===== config.mk =====
export PLATFORM = ihp-sg13g2
export DESIGN_NAME = apb_spi_regs
export DESIGN_NICKNAME = d
export VERILOG_FILES = /design/src/rtl/apb_spi_pkg.sv /design/src/rtl/apb_spi_flags.sv /design/src/rtl/apb_spi_regs.sv
export SDC_FILE = /design/constraint.sdc
export NUM_CORES = 1
export LEC_CHECK = 0
export ABC_CLOCK_PERIOD_IN_PS = 2500
export BUFFER_PORTS_ARGS = -buffer_cell sg13g2_buf_4
export CAP_MARGIN = 20
export CORE_MARGIN = 20
export CORE_UTILIZATION = 54
export DETAILED_ROUTE_END_ITERATION = 10
export PLACE_DENSITY = 0.95
export RECOVER_POWER = 100
export SYNTH_ARGS = -nofsm -noshare
export SYNTH_HDL_FRONTEND = slang
export SYNTH_HIERARCHICAL = 1
export SYNTH_SLANG_ARGS = --single-unit
export TNS_END_PERCENT = 20

===== constraint.sdc =====
create_clock -name PCLK -period 2.5 [get_ports PCLK]
set_input_delay 0.375 -clock PCLK [delete_from_list [all_inputs] [get_ports PCLK]]
set_output_delay 0.375 -clock PCLK [all_outputs]
set_load 0.005 [all_outputs]

===== src/rtl/apb_spi_pkg.sv =====
// Shared register indices, bit positions and the configuration bundle for the
// APB SPI register bank.
package apb_spi_pkg;

  localparam int unsigned REG_CTRL   = 0;
  localparam int unsigned REG_CLKDIV = 1;
  localparam int unsigned REG_TXDATA = 2;
  localparam int unsigned REG_RXDATA = 3;
  localparam int unsigned REG_STATUS = 4;

  localparam int unsigned CTRL_EN     = 0;
  localparam int unsigned CTRL_CPOL   = 1;
  localparam int unsigned CTRL_CPHA   = 2;
  localparam int unsigned CTRL_IRQ_EN = 4;

  localparam int unsigned ST_BUSY    = 0;
  localparam int unsigned ST_TXFULL  = 1;
  localparam int unsigned ST_RXVALID = 2;
  localparam int unsigned ST_OVERRUN = 3;

  localparam int unsigned DIV_W = 16;

  typedef struct packed {
    logic             irq_en;
    logic             cpha;
    logic             cpol;
    logic             en;
    logic [DIV_W-1:0] div;
  } cfg_t;

  // A divider of zero would stall the engine, so it is promoted to one.
  function automatic logic [DIV_W-1:0] div_fix(input logic [DIV_W-1:0] v);
    return (v == '0) ? DIV_W'(1) : v;
  endfunction

endpackage


===== src/rtl/apb_spi_flags.sv =====
// TXFULL / RXVALID / OVERRUN status flags with their set/clear priorities:
// a receive event always beats a read-clear or a W1C in the same cycle.
module apb_spi_flags (
  input  logic i_clk,
  input  logic i_rst,
  input  logic i_tx_load,
  input  logic i_tx_hs,
  input  logic i_rx_valid,
  input  logic i_rx_clr,
  input  logic i_ovr_w1c,
  output logic o_txfull,
  output logic o_rxvalid,
  output logic o_overrun
);

  logic r_txfull;
  logic r_rxvalid;
  logic r_overrun;

  always_ff @(posedge i_clk) begin
    if (i_rst) begin
      r_txfull  <= 1'b0;
      r_rxvalid <= 1'b0;
      r_overrun <= 1'b0;
    end else begin
      // A load is only accepted while empty, so it never meets a handshake.
      if (i_tx_load)    r_txfull <= 1'b1;
      else if (i_tx_hs) r_txfull <= 1'b0;

      if (i_rx_valid)    r_rxvalid <= 1'b1;
      else if (i_rx_clr) r_rxvalid <= 1'b0;

      if (i_rx_valid && r_rxvalid) r_overrun <= 1'b1;
      else if (i_ovr_w1c)          r_overrun <= 1'b0;
    end
  end

  assign o_txfull  = r_txfull;
  assign o_rxvalid = r_rxvalid;
  assign o_overrun = r_overrun;

endmodule


===== src/rtl/apb_spi_regs.sv =====
// APB register bank for the SPI master: configuration, TX/RX holding registers,
// status and slave-error generation. Optional interrupt under APB_SPI_IRQ_EN.
module apb_spi_regs
  import apb_spi_pkg::*;
#(
  parameter int PWIDTH = 32,
  parameter int DWIDTH = 8,
  parameter int REGN   = 5
) (
  input  logic              PCLK,
  input  logic              PRESET,
  input  logic [REGN-1:0]   pselw,
  input  logic              dec_err,
  input  logic              PSEL,
  input  logic              PENABLE,
  input  logic              PWRITE,
  input  logic [PWIDTH-1:0] PWDATA,
  output logic [PWIDTH-1:0] PRDATA,
  output logic              PREADY,
  output logic              PSLVERR,
  output logic [DWIDTH-1:0] tx_data,
  output logic              tx_valid,
  input  logic              tx_ready,
  input  logic [DWIDTH-1:0] rx_data,
  input  logic              rx_valid,
  input  logic              busy,
  output logic              cfg_en,
  output logic              cfg_cpol,
  output logic              cfg_cpha,
  output logic [DIV_W-1:0]  cfg_div,
  output logic              irq
);

  cfg_t              r_cfg;
  logic [DWIDTH-1:0] r_txdata;
  logic [DWIDTH-1:0] r_rxdata;
  logic [PWIDTH-1:0] r_prdata;
  logic              r_rx_wait;

  logic              w_setup;
  logic              w_access;
  logic              w_rx_rd;
  logic              w_pready;
  logic              w_commit;
  logic              w_wr;
  logic              w_tx_load;
  logic              w_rx_clr;
  logic              w_ovr_w1c;
  logic              w_txfull;
  logic              w_rxvalid;
  logic              w_overrun;
  logic [PWIDTH-1:0] w_rdata;
  logic              w_unused;

  assign w_setup  = PSEL & ~PENABLE;
  assign w_access = PSEL & PENABLE;
  assign w_rx_rd  = w_access & ~PWRITE & pselw[REG_RXDATA];
  // RXDATA reads insert exactly one wait state on their first access cycle.
  assign w_pready = ~(w_rx_rd & ~r_rx_wait);
  assign w_commit = w_access & w_pready & ~dec_err;
  assign w_wr     = w_commit & PWRITE;

  assign w_tx_load = w_wr & pselw[REG_TXDATA] & ~w_txfull;
  assign w_rx_clr  = w_commit & ~PWRITE & pselw[REG_RXDATA];
  assign w_ovr_w1c = w_wr & pselw[REG_STATUS] & PWDATA[ST_OVERRUN];

  assign PREADY  = PRESET | w_pready;
  assign PSLVERR = ~PRESET & w_access &
                   (dec_err | (PWRITE & pselw[REG_RXDATA]) |
                    (PWRITE & pselw[REG_TXDATA] & w_txfull));

  always_comb begin
    w_rdata = '0;
    if (pselw[REG_CTRL]) begin
      w_rdata[CTRL_EN]     = r_cfg.en;
      w_rdata[CTRL_CPOL]   = r_cfg.cpol;
      w_rdata[CTRL_CPHA]   = r_cfg.cpha;
      w_rdata[CTRL_IRQ_EN] = r_cfg.irq_en;
    end
    if (pselw[REG_CLKDIV]) w_rdata[DIV_W-1:0]  = r_cfg.div;
    if (pselw[REG_RXDATA]) w_rdata[DWIDTH-1:0] = r_rxdata;
    if (pselw[REG_STATUS]) begin
      w_rdata[ST_BUSY]    = busy;
      w_rdata[ST_TXFULL]  = w_txfull;
      w_rdata[ST_RXVALID] = w_rxvalid;
      w_rdata[ST_OVERRUN] = w_overrun;
    end
  end

  always_ff @(posedge PCLK) begin
    if (PRESET) begin
      r_cfg     <= '{irq_en: 1'b0, cpha: 1'b0, cpol: 1'b0, en: 1'b0, div: DIV_W'(1)};
      r_txdata  <= '0;
      r_rxdata  <= '0;
      r_prdata  <= '0;
      r_rx_wait <= 1'b0;
    end else begin
      r_rx_wait <= w_rx_rd & ~r_rx_wait;
      // Read data is captured in setup so it holds through any wait state.
      if (w_setup) r_prdata <= w_rdata;
      if (w_wr && pselw[REG_CTRL]) begin
        r_cfg.en   <= PWDATA[CTRL_EN];
        r_cfg.cpol <= PWDATA[CTRL_CPOL];
        r_cfg.cpha <= PWDATA[CTRL_CPHA];
`ifdef APB_SPI_IRQ_EN
        r_cfg.irq_en <= PWDATA[CTRL_IRQ_EN];
`endif
      end
      if (w_wr && pselw[REG_CLKDIV]) r_cfg.div <= div_fix(PWDATA[DIV_W-1:0]);
      if (w_tx_load) r_txdata <= PWDATA[DWIDTH-1:0];
      if (rx_valid)  r_rxdata <= rx_data;
    end
  end

  apb_spi_flags u_flags (
    .i_clk      (PCLK),
    .i_rst      (PRESET),
    .i_tx_load  (w_tx_load),
    .i_tx_hs    (w_txfull & tx_ready),
    .i_rx_valid (rx_valid),
    .i_rx_clr   (w_rx_clr),
    .i_ovr_w1c  (w_ovr_w1c),
    .o_txfull   (w_txfull),
    .o_rxvalid  (w_rxvalid),
    .o_overrun  (w_overrun)
  );

`ifdef APB_SPI_IRQ_EN
  logic r_irq;
  always_ff @(posedge PCLK) begin
    if (PRESET) r_irq <= 1'b0;
    else        r_irq <= r_cfg.irq_en & (w_rxvalid | w_overrun | ~w_txfull);
  end
  assign irq = r_irq;
`else
  assign irq = 1'b0;
`endif

  assign PRDATA   = r_prdata;
  assign tx_data  = r_txdata;
  assign tx_valid = w_txfull;
  assign cfg_en   = r_cfg.en;
  assign cfg_cpol = r_cfg.cpol;
  assign cfg_cpha = r_cfg.cpha;
  assign cfg_div  = r_cfg.div;

  assign w_unused = ^{PWDATA, pselw};

endmodule


==> impl_metrics.py, run 1 <==
metrics = {
    "synthesis": {
        "avgSynthCellArea_um2": 15.8,
        "synthFlopType": "dfrbpq_1",
        "synth_cell_type_count": 26,
        "netlist_instances": 310,
        "yosysWarnings": 4,
        "ys_seq_elements": 55,
        "syn-cell-area_mm2": 0.00489,
        "yosysSeqAreaShare_pct": 55.1,
    },
    "sta": {
        "final.min_clock_period_ns": 1.59,
        "slew_headroom_pct": 81.2,
        "whs_ns": 0.292,
        "setup_viol": 0,
        "period_share_pct": 63.5,
        "drv_fanout": 0,
        "rsz0062_at_grt": "no",
        "tns_ns": 0,
        "finClkSkew_ns": 0.00381,
        "worst_pin_slew_ns": 0.472,
        "maxSlewViolCount": 0,
        "finalHoldViolations": 0,
        "fmax_mhz": 630,
    },
    "cts": {
        "hold_buffers": 0,
        "cts-root-buf": "buf_4",
        "cts_max_path_buffers": 2,
        "htreeDepth": 3,
        "cts_buffers": 9,
        "clk_pin_slew_ns": 0.05,
        "post_cts_resized": 0,
        "cts.sinks": 55,
        "clkLatencyLatePin_ns": 0.23,
        "cts_setup_buffers": 0,
        "cts_tree": "done",
    },
    "worst_setup_path": {
        "crit_path_max_fanout": 8,
        "cp-start-kind": "primary input",
        "crit_required_ns": 2.12,
        "reg2reg_from": "u_flags/o_txfull",
        "crit_type": "in -> out",
        "end_kind": "output pin",
        "worstSetupStartpoint": "PRESET",
        "cp_data_arrival_time_ns": 1.21,
    },
    "die": {
        "start_util_pct": 57.0,
        "core_mm2": 0.00858,
        "die_area_mm2": 0.0183,
        "tap_cells": 0,
        "ioPinCount": 117,
        "row_count": 24,
        "die_x_um": 135,
        "chipHeight_um": 135,
    },
    "route": {
        "vias": 2492,
        "dr.pass1.iters": 4,
        "totalWireLength_um": 11300,
        "route.metal3.wl_um": 4450,
        "routedWlPerCell_um": 24.6,
        "drt-initial-drc-count": 184,
        "drt.antenna.violating_nets": 0,
        "vias_per_cell": 5.44,
        "drc_errors": 0,
        "dr_wl_metal4_um": 546,
        "metal2_length_um": 6250,
    },
    "placement": {
        "gp_congestion": 0.526,
        "numPortBuffers": 83,
        "hpwl_um": 9450,
    },
    "outcome": {
        "status": "finished clean",
    },
    "finish": {
        "drive_above_1_share_pct": 9.17,
        "nets": 513,
        "nFillCells": 383,
        "areaGrowthSynthToFinish_pct": 33.7,
        "antenna_cells": 0,
        "finish.utilization_pct": 76.2,
    },
    "grt": {
        "grt_remaining_overflow": 0,
        "grt_pass1_wl_um": 17100,
        "grt_max_degree": 9,
        "antenna_found_initial": 0,
        "grt.total_usage_pct": 8.65,
        "first_global_vias": 2547,
    },
    "run": {
        "drv_cap": 0,
    },
    "power_and_ir_drop": {
        "leakagePower_nw": 160,
        "intPower_w": 0.00139,
        "share_comb_of_total_power_pct": 7.3,
        "clkPwrFrac_pct": 19.2,
        "ir_drop_uv": 3220,
        "p_switching_w": 0.000256,
        "swShare_pct": 15.5,
        "powerDensity_mw_per_mm2": 252,
        "pwr-share-seq_pct": 73.5,
        "power_w": 0.00165,
    },
    "min_path": {
        "hold_class": "reg -> reg",
        "hp-start": "PRDATA[9]",
    },
}
[flip-flops by register name, summed over array words and instances (netlist names)]
name / count
tx_data: 8
cfg_cpha: 1
u_flags/o_rxvalid: 1
cfg_en: 1
cfg_cpol: 1
r_rx_wait: 1
u_flags/o_txfull: 1
r_rxdata: 8
u_flags/o_overrun: 1
cfg_div: 16
PRDATA: 16
[power groups by stage]
stage / clock network [W] / logic [W] / registers [W]
after global routing: 0.000348 / 0.000134 / 0.00121
after detailed placement: 0 / 0.000121 / 0.00123
final: 0.000317 / 0.000120 / 0.00121
after floorplan: 0 / 0.0000610 / 0.00123
after CTS: 0.000326 / 0.000121 / 0.00121
after global placement: 0 / 0.000116 / 0.00123
[cell usage in the layout, fill, tap and decap left out, drive strengths merged]
| cell | Yosys | routed |
|---|---|---|
| and4 | 2 | 2 |
| tiehi | 2 | 55 |
| nand3 | 8 | 8 |
| nor2 | 9 | 9 |
| nor3 | 6 | 6 |
| o21ai | 4 | 4 |
| a21oi | 62 | 62 |
| nand4 | 2 | 2 |
| nor2b | 2 | 2 |
| nor4 | 7 | 7 |
| dfrbpq | 55 | 55 |
| inv | 9 | 10 |
| dlygate4sd2 | 0 | 46 |
| nand2b | 24 | 24 |
| a21o | 1 | 1 |
| buf | 37 | 69 |
| a221oi | 3 | 3 |
| a22oi | 2 | 2 |
| and2 | 1 | 1 |
| nand3b | 4 | 4 |
| tielo | 1 | 17 |
| nand2 | 69 | 69 |
[metal layers]
metal | global-route usage (%) | vias up | share of wire, %
Metal1 | - | 1284 | -
Metal4 | 0.446 | 0 | 4.9
Metal3 | 11.8 | 75 | 40
Metal2 | 24.0 | 1133 | 56
Metal5 | 0 | - | 0
[critical path, cell delays in order]
cell           delay, ns
buf_1               0.13
buf_1               0.17
nor4_1              0.24
inv_1               0.06
dlygate4sd2_1       0.23
[final timing paths]
| check | end | slack (ns) | depth (start not counted) |
|---|---|---|---|
| max reg2reg | tx_data[4] | 1.10 | 6 |
| max | PREADY | 0.91 | 5 |
| min reg2reg | PRDATA[9] | 0.29 | 2 |
| min | PRDATA[9] | 0.29 | 2 |
[metrics by stage]
step	std cells	instance area [µm²]	setup slack (ns)
2_1_floorplan	379	5390	1.30
6_report	458	6540	0.913
3_3_place_gp	448	6450	1.11
5_1_grt	458	6540	0.772
4_1_cts	458	6590	1.12
3_5_place_dp	448	6450	1.02
[cell usage after synthesis, types with 2 or more instances]
library cell | count | area, µm²
nand4_1 | 2 | 21.8
nand2_1 | 68 | 494
buf_2 | 6 | 54.4
a221oi_1 | 3 | 43.5
a21oi_1 | 61 | 553
nor2b_1 | 2 | 18.1
nor3_1 | 6 | 54.4
nor2_1 | 9 | 65.3
nand2b_1 | 24 | 218
and4_1 | 2 | 29.0
tiehi | 2 | 14.5
nand3b_1 | 4 | 50.8
dfrbpq_1 | 55 | 2690
a22oi_1 | 2 | 21.7
buf_8 | 2 | 47.2
nor4_1 | 6 | 65.3
inv_1 | 9 | 49.0
o21ai_1 | 4 | 36.3
nand3_1 | 8 | 72.6
buf_1 | 29 | 210
[cells by family after synthesis]
logic type,synth area share [%]
and+or+nand+nor,23.1
AOI/OAI and AO/OA,14.0
DFF,55.1
buffers and inverters,7.38
other,0.445
[cell type report]
type                            instances  area [µm²]  share of cell area [%]
Tie cell                               72         523                    8.00
Timing Repair Buffer                  106        1340                    20.4
Clock inverter                          1        5.44                  0.0833
Inverter                                9        49.0                   0.750
Clock buffer                            9         131                    2.00
Sequential cell                        55        2690                    41.2
Multi-Input combinational cell        206        1800                    27.5
Note: power is estimated with default switching activity, not from simulation.
==> run 2, diff against run 1 <==
Settings changed: ABC_AREA set to 1, ABC_CLOCK_PERIOD_IN_PS 2500 to 1500, CORE_UTILIZATION 54 to 50, PLACE_DENSITY 0.95 to 0.92.
Clock period 2.5 ns to 1.5 ns, I/O delays scaled along.
==> run 2 against run 1 <==
Clock-buffer cell count is the same. Routed wire length grew 5.3%. Hold slack got worse by 0.14 ns. Sequential share of layout area decreased by 1.3 points. Non-clock buffer count grew 2. Power grew 73%. Register-to-register slack lost 0.50 ns. Via count up 3.6%. Cell area increased by 3.2%. Largest cell class unchanged. Highest routed layer unchanged.
==> impl_metrics.py, run 2 <==
metrics = {
    "route": {
        "routedWlPerCell_um": 23.8,
        "drt.antenna.violating_nets": 0,
        "vias": 2582,
        "drc_errors": 0,
        "metal2_length_um": 6410,
        "drt-initial-drc-count": 166,
        "totalWireLength_um": 11900,
        "dr_wl_metal4_um": 313,
        "vias_per_cell": 5.20,
        "topRoutingLayerUsed": "Metal4",
        "dr.pass1.iters": 4,
        "route.metal3.wl_um": 5130,
    },
    "die": {
        "row_count": 25,
        "core_mm2": 0.00943,
        "ioPinCount": 117,
        "start_util_pct": 53.3,
        "die_x_um": 140,
        "die_area_mm2": 0.0197,
        "tap_cells": 0,
        "chipHeight_um": 140,
    },
    "cts": {
        "cts_buffers": 9,
        "clkLatencyLatePin_ns": 0.24,
        "cts_setup_buffers": 0,
        "cts_tree": "done",
        "htreeDepth": 3,
        "cts_max_path_buffers": 2,
        "cts-root-buf": "buf_4",
        "cts.sinks": 55,
        "post_cts_resized": 0,
        "clk_pin_slew_ns": 0.05,
        "hold_buffers": 0,
    },
    "power_and_ir_drop": {
        "clkPwrFrac_pct": 18.6,
        "p_switching_w": 0.000469,
        "leakagePower_nw": 200,
        "swShare_pct": 16.5,
        "intPower_w": 0.00238,
        "share_comb_of_total_power_pct": 9.1,
        "ir_drop_uv": 5740,
        "pwr-share-seq_pct": 72.3,
        "powerDensity_mw_per_mm2": 422,
    },
    "worst_setup_path": {
        "crit_path_max_fanout": 5,
        "cp_slowest_cell": "dfrbpq_1",
        "end_kind": "output pin",
        "cp_data_arrival_time_ns": 1.07,
        "cp-start-kind": "register",
        "slowest_delay_ns": 0.24,
        "crit_required_ns": 1.27,
        "cp_cell_sequence": "inv_1, o21ai_1, a21oi_1, nor3_1, dlygate4sd2_1",
        "crit_type": "reg -> out",
    },
    "grt": {
        "grt_remaining_overflow": 0,
        "antenna_found_initial": 0,
        "grt_max_degree": 9,
        "first_global_vias": 2619,
        "grt_pass1_wl_um": 18100,
        "grt.total_usage_pct": 8.51,
    },
    "synthesis": {
        "yosysSeqAreaShare_pct": 53.6,
        "ys_seq_elements": 55,
        "netlist_instances": 345,
        "synth_top_area_cell": "dfrbpq_1",
        "synth_area_leaders": "dfrbpq_1 (54%), a21oi_1 (9.7%), o21ai_1 (5.8%), inv_1 (5.5%), nand2_1 (5.1%)",
        "yosysWarnings": 4,
        "synth_cell_type_count": 20,
        "yosysMostFrequentCell": "dfrbpq_1",
        "avgSynthCellArea_um2": 14.6,
        "ys_top_cells_by_count": "dfrbpq_1 (55), a21oi_1 (54), inv_1 (51)",
        "synthFlopType": "dfrbpq_1",
        "syn-cell-area_mm2": 0.00503,
        "synth_top_area_share_pct": 53.6,
    },
    "sta": {
        "fmax_mhz": 773,
        "setup_viol": 0,
        "slew_headroom_pct": 88.7,
        "finalHoldViolations": 0,
        "finClkSkew_ns": 0.00469,
        "worst_pin_slew_ns": 0.283,
        "whs_ns": 0.151,
        "period_share_pct": 86.2,
        "rsz0062_at_grt": "no",
        "maxSlewViolCount": 0,
        "drv_fanout": 0,
        "final.min_clock_period_ns": 1.29,
        "tns_ns": 0,
    },
    "placement": {
        "hpwl_um": 10000,
        "gp_congestion": 0.555,
        "dp.cells": 487,
        "numPortBuffers": 83,
    },
    "finish": {
        "stdcell_count": 497,
        "layout_common_cells": "dfrbpq_1 (55), tiehi (55), a21oi_1 (54)",
        "antenna_cells": 0,
        "areaGrowthSynthToFinish_pct": 34.2,
        "finish.utilization_pct": 71.5,
        "drive_above_1_share_pct": 11.3,
        "nets": 552,
    },
    "outcome": {
        "status": "finished clean",
    },
    "min_path": {
        "hold_class": "in -> reg",
    },
    "run": {
        "drv_cap": 0,
    },
}
==> run 2: worst paths after layout <==
kind | startpoint | end | slack [ns] | cells after the start
worst min-delay path | rx_data[7] | r_rxdata[7] | 0.15 | 3
worst min register to register | r_rx_wait | r_rx_wait | 0.29 | 1
worst max-delay path | u_flags/o_txfull | PSLVERR | 0.21 | 5
worst max register to register | u_flags/o_txfull | tx_data[5] | 0.60 | 5
==> run 2: final cells by class <==
type,count,area [µm²]
multi-input combinational,197,1700
inverter,55,318
fill,455,2690
clock inverter,1,5.44
clock buffer,9,131
tie,72,523
timing repair buffer,108,1370
sequential,55,2690
==> run 2: routing by layer <==
metal   vias up  GRT usage (%)
Metal4        0              0
Metal3       58           12.8
Metal1     1368              -
Metal2     1156           22.5
Metal5        -              0
==> run 2: kinds of logic (layout without fill, tap and decap cells) <==
| logic type | count (synthesis) | after routing | synth area share [%] |
|---|---|---|---|
| other cells | 3 | 72 | 0.433 |
| flops | 55 | 55 | 53.6 |
| buf+inv | 90 | 173 | 11.7 |
| simple gates | 108 | 108 | 17.9 |
| compound gates | 89 | 89 | 16.4 |
==> run 2: power by group through the flow <==
stage	registers (W)	clock network, W	logic (W)
2_1_floorplan	0.00208	0	0.000123
3_3_place_gp	0.00209	0	0.000252
3_5_place_dp	0.00209	0	0.000263
4_1_cts	0.00206	0.000546	0.000265
5_1_grt	0.00206	0.000600	0.000291
6_report	0.00206	0.000529	0.000259
==> run 2: critical path: cells and delay by family, from the launching register on <==
family          cells  cell delay, ns
flops               1            0.24
compound gates      2            0.18
simple gates        1            0.09
buf+inv             2            0.32
==> run 2: metrics by stage <==
step / instance area [µm²] / setup WS (ns) / total power, W
floorplan: 5530 / 0.556 / 0.00221
global placement: 6640 / 0.288 / 0.00234
detailed placement: 6640 / 0.264 / 0.00235
CTS: 6780 / 0.234 / 0.00287
global route: 6750 / 0.124 / 0.00295
finish: 6750 / 0.207 / 0.00285
